$ cat src/rtl/reg_file_sb.sv
// -----------------------------------------------------------------------------
// reg_file_sb
//
// Parametrised multi-port register file with an integrated pending-write
// scoreboard. Decode reads operands and marks destinations busy at issue;
// write-back stores results and clears the busy bit. Read ports see a
// same-cycle write-back through a bypass, so a consumer waiting on a RAW
// hazard becomes ready in the very cycle its producer writes back.
//
// Parameters
//   DW   data width in bits
//   AW   address width; depth = 2**AW registers
//   NRP  number of read ports (>= 1)
//
// Ports
//   clk         rising-edge clock for all state
//   rst_n       asynchronous active-low reset
//   rd_addr     NRP packed read addresses, port i at [i*AW +: AW]
//   rd_data     NRP packed read data, port i at [i*DW +: DW] (combinational)
//   rd_rdy      per-port: data is valid, i.e. register not pending
//   wb_en       write-back enable
//   wb_addr     write-back address
//   wb_data     write-back data
//   issue_en    request to mark issue_addr busy
//   issue_addr  destination register of the issuing instruction
//   issue_rdy   issue request would be accepted this cycle (ignores issue_en)
//   pend_cnt    registered count of busy registers (0 .. 2**AW)
//   wb_err      sticky flag: a write-back hit a register that was not busy
// -----------------------------------------------------------------------------
module reg_file_sb #(
  parameter int DW  = 32,
  parameter int AW  = 4,
  parameter int NRP = 3
) (
  input  logic              clk,
  input  logic              rst_n,
  input  logic [NRP*AW-1:0] rd_addr,
  output logic [NRP*DW-1:0] rd_data,
  output logic [NRP-1:0]    rd_rdy,
  input  logic              wb_en,
  input  logic [AW-1:0]     wb_addr,
  input  logic [DW-1:0]     wb_data,
  input  logic              issue_en,
  input  logic [AW-1:0]     issue_addr,
  output logic              issue_rdy,
  output logic [AW:0]       pend_cnt,
  output logic              wb_err
);

  localparam int DEPTH = 2 ** AW;

  // ---------------------------------------------------------------------------
  // State
  // ---------------------------------------------------------------------------
  logic [DW-1:0]    regs_q [DEPTH];
  logic [DW-1:0]    regs_d [DEPTH];
  logic [DEPTH-1:0] busy_q;
  logic [DEPTH-1:0] busy_d;
  logic [AW:0]      pend_cnt_q;
  logic [AW:0]      pend_cnt_d;
  logic             wb_err_q;
  logic             wb_err_d;

  // Handshake terms shared by next-state logic.
  logic issue_acc;   // issue accepted on this edge
  logic same_addr;   // accepted issue targets the register being written back
  logic busy_set;    // accepted issue turns a clear busy bit on
  logic busy_clr;    // write-back turns a set busy bit off

  // ---------------------------------------------------------------------------
  // Read ports
  // ---------------------------------------------------------------------------
  // Each port is independent; a write-back to the addressed register wins over
  // storage and is always ready, even if the register is still marked busy.
  // While reset is asserted the outputs are forced to their reset view so a
  // live wb_en cannot leak through the bypass.
  for (genvar i = 0; i < NRP; i++) begin : g_rd
    logic [AW-1:0] addr;
    logic          hit;

    assign addr = rd_addr[i*AW +: AW];
    assign hit  = wb_en && (wb_addr == addr);

    assign rd_data[i*DW +: DW] = !rst_n ? '0
                               : hit    ? wb_data
                               :          regs_q[addr];
    assign rd_rdy[i]           = !rst_n || hit || !busy_q[addr];
  end

  // ---------------------------------------------------------------------------
  // Issue handshake
  // ---------------------------------------------------------------------------
  // A busy destination may still issue when its write-back lands in the same
  // cycle: the write retires the old producer and the new one takes over.
  assign issue_rdy = !rst_n || !busy_q[issue_addr]
                  || (wb_en && (wb_addr == issue_addr));
  assign issue_acc = issue_en && issue_rdy;
  assign same_addr = issue_acc && (issue_addr == wb_addr);

  // Count deltas are taken from actual busy-bit transitions so pend_cnt always
  // equals the population count of busy, including the same-address case.
  assign busy_set  = issue_acc && !busy_q[issue_addr];
  assign busy_clr  = wb_en && busy_q[wb_addr] && !same_addr;

  // ---------------------------------------------------------------------------
  // Next-state logic
  // ---------------------------------------------------------------------------
  // NOTE: every output of this block is given its hold value before any
  // conditional update, so no path leaves a variable unassigned (no latches).
  always_comb begin
    regs_d     = regs_q;
    busy_d     = busy_q;
    wb_err_d   = wb_err_q;
    pend_cnt_d = pend_cnt_q + (AW+1)'(busy_set) - (AW+1)'(busy_clr);

    if (wb_en) begin
      regs_d[wb_addr] = wb_data;
      busy_d[wb_addr] = 1'b0;
      // A write-back nobody was waiting for is a protocol error; data is
      // still stored so software-visible state stays deterministic.
      if (!busy_q[wb_addr] && !same_addr) begin
        wb_err_d = 1'b1;
      end
    end

    // Applied after the write-back so a same-address issue keeps busy set.
    if (issue_acc) begin
      busy_d[issue_addr] = 1'b1;
    end
  end

  // ---------------------------------------------------------------------------
  // Registers
  // ---------------------------------------------------------------------------
  // NOTE: the storage array is reset along with the control state because
  // reads must return zero for every register after reset; this is a flop
  // array, not an SRAM macro, so a full reset is both legal and required.
  // NOTE: sequential state uses non-blocking assignments so all flops sample
  // their _d values from the same pre-edge state.
  always_ff @(posedge clk or negedge rst_n) begin
    if (!rst_n) begin
      for (int r = 0; r < DEPTH; r++) begin
        regs_q[r] <= '0;
      end
      busy_q     <= '0;
      pend_cnt_q <= '0;
      wb_err_q   <= 1'b0;
    end else begin
      for (int r = 0; r < DEPTH; r++) begin
        regs_q[r] <= regs_d[r];
      end
      busy_q     <= busy_d;
      pend_cnt_q <= pend_cnt_d;
      wb_err_q   <= wb_err_d;
    end
  end

  assign pend_cnt = pend_cnt_q;
  assign wb_err   = wb_err_q;

  // ---------------------------------------------------------------------------
  // Invariants
  // ---------------------------------------------------------------------------
  // The incremental counter must track the busy vector exactly.
  a_pend_matches_busy : assert property (
    @(posedge clk) disable iff (!rst_n) pend_cnt_q == ($countones(busy_q))
  );

endmodule

$ cat config.mk
export PLATFORM = asap7
export DESIGN_NAME = reg_file_sb
export DESIGN_NICKNAME = d
export VERILOG_FILES = /design/src/rtl/reg_file_sb.sv
export SDC_FILE = /design/constraint.sdc
export NUM_CORES = 1
export LEC_CHECK = 0
export BUFFER_PORTS_ARGS = -buffer_cell BUFx2_ASAP7_75t_R
export CORE_MARGIN = 1
export CORE_UTILIZATION = 57
export CORNER = BC
export DETAILED_ROUTE_END_ITERATION = 6
export GPL_TIMING_DRIVEN = 0
export HOLD_SLACK_MARGIN = 6.0
export PLACE_DENSITY = 0.79
export SLEW_MARGIN = 5
export SYNTH_ARGS = -nofsm -noshare
export SYNTH_HDL_FRONTEND = slang
export SYNTH_SLANG_ARGS = --single-unit
$ cat constraint.sdc
# times in ps, capacitances in fF
create_clock -name clk -period 310 [get_ports clk]
set_input_delay 46.5 -clock clk [delete_from_list [all_inputs] [get_ports clk]]
set_output_delay 46.5 -clock clk [all_outputs]
set_load 5 [all_outputs]
==> impl_metrics.yaml, run 1 <==
clock_network:
  htreeDepth: 1
  clock-sinks: 534
  clockBufferDepth: 3
  cts_buffers: 29
  cts.reportedPaths.clkPinSlew_ps: 23
  clock_network_latency_to_the_later_pin_of_the_worst_skew_pair_ps: 86
  cts_tree: "built"
  clockRootBuffer: "BUFx8"
die:
  placementRows: 119
  floorplan.initialDensity_pct: 57.6
  die_area_mm2: 0.00119
  die_w_um: 34.4
  fp.dieH_um: 34.4
  core_area_mm2: 0.00104
  top_level_ports: 162
placement:
  detailedPlacementHpwl_mm: 20.1
  dpl-instance-area_um2: 643
  gp_routability_congestion: 0.811
  port_buffers: 120
  preCtsSetupSlack_ps: -144
yosys:
  synth_area_per_cell_um2: 0.122
  post-synth-top-area-cell: "DFFASRHQNx1"
  yosys_warnings: 1
  synth_commonest_cells: "OA211x2, NAND2x1, AO21x1, NOR2x1, DFFASRHQNx1"
  synthesis.instances: 4928
  ys_seq_area_share_pct: 33.7
  yosysUniqueCellTypes: 40
  postSynthRegisterBits: 534
  synth_top_area_share_pct: 33.7
  ys.flop_type: "DFFASRHQNx1"
  synth_area_leaders: "DFFASRHQNx1, OA211x2, NAND2x1"
  most_numerous_cell_in_the_yosys_netlist: "OA211x2"
  asyncSetResetFlopFracSynth_pct: 100
  post_synth_instance_area_um2: 600
sta:
  setup_repair_after_global_routing_missed_its_margin: "true"
  final_min_period_over_clock_period_pct: 115
  maximum_clock_skew_at_final_layout_ps: 9.13
  totalNegativeSetupSlack_ps: -3473
  period_minus_slack_ps: 355
  fmax_ghz: 2.82
  post-route-worst-setup-slack_ps: -45.2
  max_slew.worst_pin.slew_ps: 282
  timing.final.max_slew_violations: 0
  finalHoldViolCount: 0
  setup_viol: 146
  max_slew_margin_pct: 11.7
worst_setup_path:
  crit_fanout: 10
  crit_path_end_kind: "output port"
  timing_worst_setup_path_type: "in2out"
  depth_of_the_worst_register_to_register_path: 12
  r2r_slack_ps: 8
  r2r-start: "busy_q[13]$_DFF_PN0_"
  worst_setup_path_start_kind: "input pin"
  critPathArrivalTime_ps: 309
  rr_endpoint: "pend_cnt[4]$_DFF_PN0_"
  crit_required_ps: 264
final_layout:
  diodes: 0
  layout-drive-gt1-share_pct: 33.8
  fin_nets: 5987
  synthToLayoutAreaGrowth_pct: 15.4
  postLayoutCellArea_um2: 692
  finish.utilization_pct: 66.5
pwr:
  total_power_mw: 11.1
  ir_worst_vdd_v: 0.0126
  static-leakage-power_nw: 386
  power.density_mw_per_mm2: 16000
drt:
  detailroute.via_count: 62200
  drt_first_pass_iters: 5
  remaining_drcs: 0
  avg_wl_per_cell_um: 4.41
  iteration_0_drc_count_of_the_detailed_router: 2994
  viasPerCell: 9.96
  detail-route-antenna-nets: 0
  drt_wl_total_mm: 27.6
global_route:
  grt_remaining_overflow: 0
  grt_first_pass_wirelength_mm: 35.9
  global_route.usage.total_pct: 26.3
  grt_max_degree: 115
  first_global_vias: 49100
hold_path:
  worst_hold_path.num_cells: 3
  worstHoldEndpoint: "regs_q[257]$_DFFE_PN0P_"
  min_from: "wb_data[1]"
  hold_path.class: "in2reg"
job:
  cap_viol_max_count: 0
status:
  status: "finished, violations left"
  violated_checks: "negative setup slack"
worst max path at each step:
| stage | slack [ps] | depth (start not counted) | to | startpoint |
|---|---|---|---|---|
| global route | -44 | 7 | rd_data[77] | regs_q[269]$_DFFE_PN0P_ |
| detailed placement | -144 | 8 | rd_data[93] | rst_n |
| floorplan | 6 | 13 | pend_cnt[4]$_DFF_PN0_ | wb_addr[0] |
| CTS | -48 | 7 | rd_data[77] | regs_q[269]$_DFFE_PN0P_ |
| finish | -45 | 10 | rd_data[11] | rd_addr[1] |
| global placement | -863 | 6 | rd_data[85] | rst_n |
metrics by stage:
step                      hold slack [ps]  cells
after global routing                 5.84   6249
after floorplan                      29.6   5461
final                                6.96   6249
after global placement               37.1   5879
after detailed placement             38.5   5884
after CTS                            6.05   6162
layout by cell type, fill, tap and decap left out, types with 267 or more instances in the layout:
cell type / n
NOR2x1: 612
BUFx3: 267
OR3x1: 400
TIEHIx1: 534
INVx1: 290
OA211x2: 903
BUFx2: 540
AO21x1: 704
NAND2x1: 708
DFFASRHQNx1: 534
kinds of logic (layout without fill, tap and decap cells):
family                     after synthesis  after routing  synth area share, %
AOI/OAI and AO/OA                     1642           1642                 28.6
other                                    1            534              0.00729
DFF                                    534            534                 33.7
buffers and inverters                  852           1342                 9.47
adders and majority gates                1              1               0.0340
xor gates and xnor gates                19             19                0.518
and+or+nand+nor                       1879           1879                 27.6
worst max-delay path: stages:
cell and delay [ps]:
BUFx2 20, INVx1 19, BUFx3 28, BUFx3 25
OA211x2 33, AO21x1 26, OA211x2 28, OR3x1 24
OA211x2 29, BUFx6f 15
timing repair:
action / in CTS / in global routing
pin swaps: 41 / 48
endpoints found under the setup margin: 117 / 99
hold endpoints to repair: 293 / 4
hold buffers: 108 / 3
cloned: 5 / 0
gates resized for setup: 337 / 33
setup buffers: 113 / 84
power by group:
part	switching, mW	total [mW]	internal [mW]
Sequential	0.839	4.02	3.18
Clock	1.03	1.99	0.958
Combinational	2.48	5.09	2.61
Total	4.35	11.1	6.75
sequential cells by signal (all words and copies together), names as in the netlist:
signal / flops
busy_q: 16
pend_cnt: 5
regs_q: 512
wb_err: 1
per-layer routing:
layer  GRT usage (%)  routed length (um)  up-vias
M1                 -                   -    18500
M6             0.460                 587       58
M2              50.5                6120    30800
M3              47.1               11400     9705
M7             0.322                  82        -
M5              12.3                2440      586
M4              21.1                6980     2564
final cells by class:
cell class	instances	area, um^2
buffer	549	44.5
tie	534	23.4
fill	5688	349
clock buffer	37	9.97
tap	298	8.69
inverter	303	13.4
sequential	534	202
clock inverter	15	3.05
multi-input combinational	3541	341
timing repair buffer	438	45.6
No activity file was read; power rests on OpenSTA's default activity.
==> inputs of run 2 (changes only) <==
--- a/config.mk
+++ b/config.mk
@@ -6,13 +6,15 @@
 export NUM_CORES = 1
 export LEC_CHECK = 0
 export BUFFER_PORTS_ARGS = -buffer_cell BUFx2_ASAP7_75t_R
+export CELL_PAD_IN_SITES_DETAIL_PLACEMENT = 1
+export CELL_PAD_IN_SITES_GLOBAL_PLACEMENT = 1
 export CORE_MARGIN = 1
-export CORE_UTILIZATION = 57
+export CORE_UTILIZATION = 45
 export CORNER = BC
 export DETAILED_ROUTE_END_ITERATION = 6
 export GPL_TIMING_DRIVEN = 0
 export HOLD_SLACK_MARGIN = 6.0
-export PLACE_DENSITY = 0.79
+export PLACE_DENSITY_LB_ADDON = 0.1
 export SLEW_MARGIN = 5
 export SYNTH_ARGS = -nofsm -noshare
 export SYNTH_HDL_FRONTEND = slang
==> impl_metrics.yaml, run 2 (synthesis results as in run 1) <==
final_layout:
  largest_register: "regs_q"
  largest_register_ffs: 512
  layout-drive-gt1-share_pct: 33.9
  layout.cells.most_common_list: "OA211x2, NAND2x1, AO21x1"
  fin_nets: 5975
  finish.utilization_pct: 52.6
  nFillCells: 9733
  final_common_cell: "OA211x2"
  synthToLayoutAreaGrowth_pct: 15.7
  diodes: 0
  postLayoutCellArea_um2: 694
pwr:
  power.density_mw_per_mm2: 16300
  pwr-share-comb_pct: 45.7
  p_sw_mw: 4.49
  power.share.switching_pct: 39.7
  static-leakage-power_nw: 388
  pwr-share-clk_pct: 18.9
  internal_dissipation_mw: 6.83
  ir_worst_vdd_v: 0.00793
  pwr-share-seq_pct: 35.4
drt:
  remaining_drcs: 0
  avg_wl_per_cell_um: 5.07
  detailroute.via_count: 62200
  detail-route-antenna-nets: 0
  drt_wl_total_mm: 31.8
  iteration_0_drc_count_of_the_detailed_router: 2104
  viasPerCell: 9.91
  drt_first_pass_iters: 5
global_route:
  grt_first_pass_wirelength_mm: 40.4
  grt_max_degree: 98
  first_global_vias: 49400
  grt_remaining_overflow: 0
  global_route.usage.total_pct: 24.4
sta:
  post-route-worst-setup-slack_ps: -58.4
  max_slew.worst_pin.slew_ps: 316
  finalHoldWorstSlack_ps: 9.24
  setup_repair_after_global_routing_missed_its_margin: "true"
  setup_viol: 100
  finalHoldViolCount: 0
  timing.final.max_slew_violations: 0
  maximum_clock_skew_at_final_layout_ps: 12.8
  fmax_ghz: 2.71
  period_minus_slack_ps: 368
  max_slew_margin_pct: 1.27
  final_min_period_over_clock_period_pct: 119
clock_network:
  clockBufferDepth: 3
  cts_tree: "built"
  cts_buffers: 31
  clockRootBuffer: "BUFx8"
  clock_network_latency_to_the_later_pin_of_the_worst_skew_pair_ps: 94
  clock-sinks: 534
  htreeDepth: 1
  cts.reportedPaths.clkPinSlew_ps: 24
placement:
  detailedPlacementHpwl_mm: 23.1
  gp_routability_congestion: 0.770
  preCtsSetupSlack_ps: -130
  port_buffers: 120
  dpl-instance-area_um2: 644
hold_path:
  hold_path.class: "in2reg"
  min_from: "issue_addr[2]"
  worstHoldEndpoint: "busy_q[0]$_DFF_PN0_"
  worst_hold_path.num_cells: 5
die:
  top_level_ports: 162
  floorplan.initialDensity_pct: 45.5
  die_area_mm2: 0.00148
  placementRows: 134
  fp.dieH_um: 38.5
  die_w_um: 38.5
  core_area_mm2: 0.00132
worst_setup_path:
  rr_endpoint: "pend_cnt[4]$_DFF_PN0_"
  crit_fanout: 19
  r2r-start: "busy_q[4]$_DFF_PN0_"
  r2r_slack_ps: 9
  crit_required_ps: 264
  timing_worst_setup_path_type: "in2out"
  crit_path_end_kind: "output port"
  critPathArrivalTime_ps: 322
  depth_of_the_worst_register_to_register_path: 11
  worst_setup_path_start_kind: "input pin"
status:
  status: "finished, violations left"
  violated_checks: "negative setup slack"
job:
  cap_viol_max_count: 0
-- run 2: cell types whose count changed in the layout (fill, tap and decap cells not counted), moves of 3 or more --
cell / previous run / this run
AO21x1: 704 / 698
AO21x2: 5 / 11
BUFx16f: 30 / 36
BUFx2: 540 / 536
BUFx3: 267 / 247
BUFx6f: 152 / 156
BUFx8: 11 / 7
CKINVDCx5p33: 4 / 1
INVx4: 2 / 6
-- run 2: cell type report --
class                      count  area [um^2]  share of cell area, %
multi-input combinational   3541          341                   49.1
sequential                   534          202                   29.2
timing repair buffer         424         45.5                   6.55
buffer                       549         44.7                   6.44
tie                          534         23.4                   3.36
inverter                     303         13.5                   1.94
clock buffer                  37         10.5                   1.52
tap                          336         9.80                   1.41
clock inverter                20         3.47                  0.500
-- run 2: routing by layer --
layer / vias to the layer above / routed length, um / track usage (%) / part of all wire (%)
M1: 18500 / - / - / -
M7: - / 21 / 0.157 / 0.066
M6: 7 / 231 / 0.108 / 0.73
M4: 1574 / 7070 / 16.9 / 22
M3: 8239 / 13700 / 45.0 / 43
M5: 213 / 2070 / 8.98 / 6.5
M2: 33700 / 8700 / 50.3 / 27
-- run 2: worst max path at each step --
stage	start	endpoint	slack (ps)
floorplan	wb_addr[0]	pend_cnt[4]$_DFF_PN0_	6
global placement	rst_n	rd_data[93]	-894
detailed placement	rst_n	rd_data[86]	-130
CTS	regs_q[258]$_DFFE_PN0P_	rd_data[34]	-56
global route	regs_q[385]$_DFFE_PN0P_	rd_data[65]	-53
finish	rst_n	rd_data[1]	-58
-- run 2: metrics by stage --
step                total power [mW]  instances  setup TNS (ps)
floorplan                       7.43       5461               0
CTS                             11.0       6215           -4109
global placement                8.48       5917         -335247
detailed placement              8.45       5923          -10578
global route                    11.4       6278           -4540
finish                          11.3       6278           -4742
-- run 2: timing repair --
action	CTS	global route
resized for setup	342	42
setup endpoints to repair	101	101
endpoints found under the hold margin	393	86
setup buffers	123	60
gates cloned	5	0
pin swaps	56	44
hold buffers	107	5
-- run 2: critical path, stage by stage --
cell	delay, ps
BUFx8	15
BUFx2	15
BUFx2	21
BUFx16f	19
BUFx24	41
BUFx12f	16
BUFx12f	20
BUFx3	17
OA211x2	37
BUFx6f	17
-- run 2: power by group through the flow --
stage | clock, mW | sequential, mW | combinational, mW
after CTS | 2.12 | 4.01 | 4.84
after global routing | 2.19 | 4.02 | 5.22
after detailed placement | 0 | 4.14 | 4.31
after floorplan | 0 | 3.96 | 3.47
after global placement | 0 | 4.22 | 4.26
final | 2.14 | 4.00 | 5.18
==> inputs of run 3 (changes only) <==
--- a/config.mk
+++ b/config.mk
@@ -9,7 +9,7 @@
 export CELL_PAD_IN_SITES_DETAIL_PLACEMENT = 1
 export CELL_PAD_IN_SITES_GLOBAL_PLACEMENT = 1
 export CORE_MARGIN = 1
-export CORE_UTILIZATION = 45
+export CORE_UTILIZATION = 50
 export CORNER = BC
 export DETAILED_ROUTE_END_ITERATION = 6
 export GPL_TIMING_DRIVEN = 0
==> constraint.sdc (replaced) <==
# times in ps, capacitances in fF
create_clock -name clk -period 400 [get_ports clk]
set_input_delay 60 -clock clk [delete_from_list [all_inputs] [get_ports clk]]
set_output_delay 60 -clock clk [all_outputs]
set_load 5 [all_outputs]
==> impl_metrics.yaml, run 3 (synthesis results as in run 1) <==
drt:
  iteration_0_drc_count_of_the_detailed_router: 2542
  viasPerCell: 10.1
  avg_wl_per_cell_um: 4.96
  drt_wl_total_mm: 29.9
  length_of_routed_wiring_on_m2_mm: 7.77
  detailroute.via_count: 60800
  drt_first_pass_iters: 7
  detail-route-antenna-nets: 0
  remaining_drcs: 0
  m3_wirelength_mm: 12.9
  wl_m4_mm: 6.65
placement:
  placed_cells_incl_taps: 5904
  preCtsSetupSlack_ps: -60.7
  detailedPlacementHpwl_mm: 22.5
  gp_routability_congestion: 0.772
  port_buffers: 120
sta:
  period_minus_slack_ps: 416
  fmax_ghz: 2.41
  setup_viol: 99
  finalHoldWorstSlack_ps: 10.7
  setup_repair_after_global_routing_missed_its_margin: "true"
  finalHoldViolCount: 0
  timing.final.max_slew_violations: 16
  post-route-worst-setup-slack_ps: -15.6
  max_slew.worst_pin.slew_ps: 329
  max_slew_margin_pct: -2.91
  final_min_period_over_clock_period_pct: 104
  maximum_clock_skew_at_final_layout_ps: 8.69
die:
  fp.dieH_um: 36.6
  core_area_mm2: 0.00119
  placementRows: 127
  die_w_um: 36.6
  die_area_mm2: 0.00134
  top_level_ports: 162
  floorplan.initialDensity_pct: 50.6
global_route:
  global_route.usage.total_pct: 25.4
  first_global_vias: 49600
  m4_usage_pct: 17.5
  m2_track_usage_gr_pct: 50.0
  global_route.usage.m3_pct: 46.7
  grt_first_pass_wirelength_mm: 38.6
  grt_max_degree: 107
  gr-max-usage-layer: "M2"
  grt_remaining_overflow: 0
pwr:
  total_power_mw: 8.33
  pwr-share-comb_pct: 41.9
  static-leakage-power_nw: 360
  pwr-share-clk_pct: 19.6
  ir_worst_vdd_v: 0.00621
  p_sw_mw: 3.34
  pwr-share-seq_pct: 38.5
  internal_dissipation_mw: 4.99
  power.share.switching_pct: 40.1
  power.density_mw_per_mm2: 12500
worst_setup_path:
  critPathSlowestCell: "BUFx24"
  cp_common_cell: "BUFx2"
  crit_path_end_kind: "output port"
  worst_setup_path_start_kind: "input pin"
  crit_required_ps: 340
  critPathArrivalTime_ps: 356
  crit_path_cell_trace: "BUFx2 -> BUFx2 -> BUFx10 -> BUFx24 -> BUFx2 -> OA211x2 -> BUFx2"
  timing_worst_setup_path_type: "in2out"
  critPathMaxStageDelay_ps: 62
  critical_path.top_delay_family: "buffers and inverters"
  timing.critical_path.buf_inv: 6
  crit_fanout: 70
clock_network:
  clock-sinks: 534
  clock_network_latency_to_the_later_pin_of_the_worst_skew_pair_ps: 90
  clockRootBuffer: "BUFx8"
  cts.reportedPaths.clkPinSlew_ps: 15
  cts_tree: "built"
  clockBufferDepth: 3
  cts_buffers: 30
  htreeDepth: 1
final_layout:
  fin_nets: 5749
  synthToLayoutAreaGrowth_pct: 10.7
  layout.cells.most_common_list: "OA211x2, NAND2x1, AO21x1"
  diodes: 0
  finish.utilization_pct: 56.1
  largest_register: "regs_q"
  nFillCells: 9068
  layout-drive-gt1-share_pct: 30.7
  final_common_cell: "OA211x2"
  largest_register_ffs: 512
  finalNonFillerCells: 6032
job:
  cap_viol_max_count: 0
hold_path:
  hold_path.class: "in2reg"
status:
  violated_checks: "max-slew violations, negative setup slack"
  status: "finished, violations left"
run 3: timing repair:
action                                  in CTS  in global routing
endpoints found under the setup margin     100                 92
hold buffers                                68                  0
endpoints found under the hold margin      278                  0
setup buffers                                0                  4
cloned                                       0                  3
resized for setup                            0                 42
pin swaps                                    0                  6
run 3: final cells by class:
type / count / area [um^2] / share of cell area (%)
inverters: 303 / 13.3 / 2.00
repair buffers: 200 / 17.4 / 2.62
multi-input cells: 3541 / 341 / 51.3
tie cells: 534 / 23.4 / 3.52
clock buffers: 39 / 10.7 / 1.62
flip-flops and latches: 534 / 202 / 30.5
well taps: 318 / 9.27 / 1.40
plain buffers: 548 / 44.0 / 6.62
clock inverters: 15 / 3.27 / 0.492
run 3: power groups by stage:
stage	registers [mW]	logic, mW	clock network [mW]
after floorplan	3.07	2.69	0
after global routing	3.21	3.52	1.67
after global placement	3.27	3.27	0
final	3.20	3.49	1.63
after detailed placement	3.21	3.32	0
after CTS	3.18	3.35	1.62
run 3: stage by stage:
stage,setup TNS [ps],area [um^2]
after CTS,0,662
after detailed placement,-2381,643
after global placement,-278631,641
final,-981,664
after floorplan,0,623
after global routing,0,664
run 3: worst min-delay path: stages:
cell    delay [ps]
BUFx2           10
BUFx2           21
AO21x1          20
run 3: routing by layer:
metal  vias up  share of wire (%)
M2       32300                 26
M5         270                7.3
M6          32                1.2
M7           -               0.24
M3        8312                 43
M4        1770                 22
M1       18100                  -
run 3: path summary, 6_finish.rpt:
path	startpoint	to	slack, ps	cells past startpoint
min	wb_data[0]	regs_q[448]$_DFFE_PN0P_	11	3
max	rst_n	rd_data[80]	-16	7
min reg2reg	wb_err$_DFFE_PN0P_	wb_err$_DFFE_PN0P_	39	1
max in group asynchronous	rst_n	regs_q[421]$_DFFE_PN0P_	86	6
min in group asynchronous	rst_n	regs_q[342]$_DFFE_PN0P_	25	3
max reg2reg	busy_q[10]$_DFF_PN0_	pend_cnt[4]$_DFF_PN0_	82	11
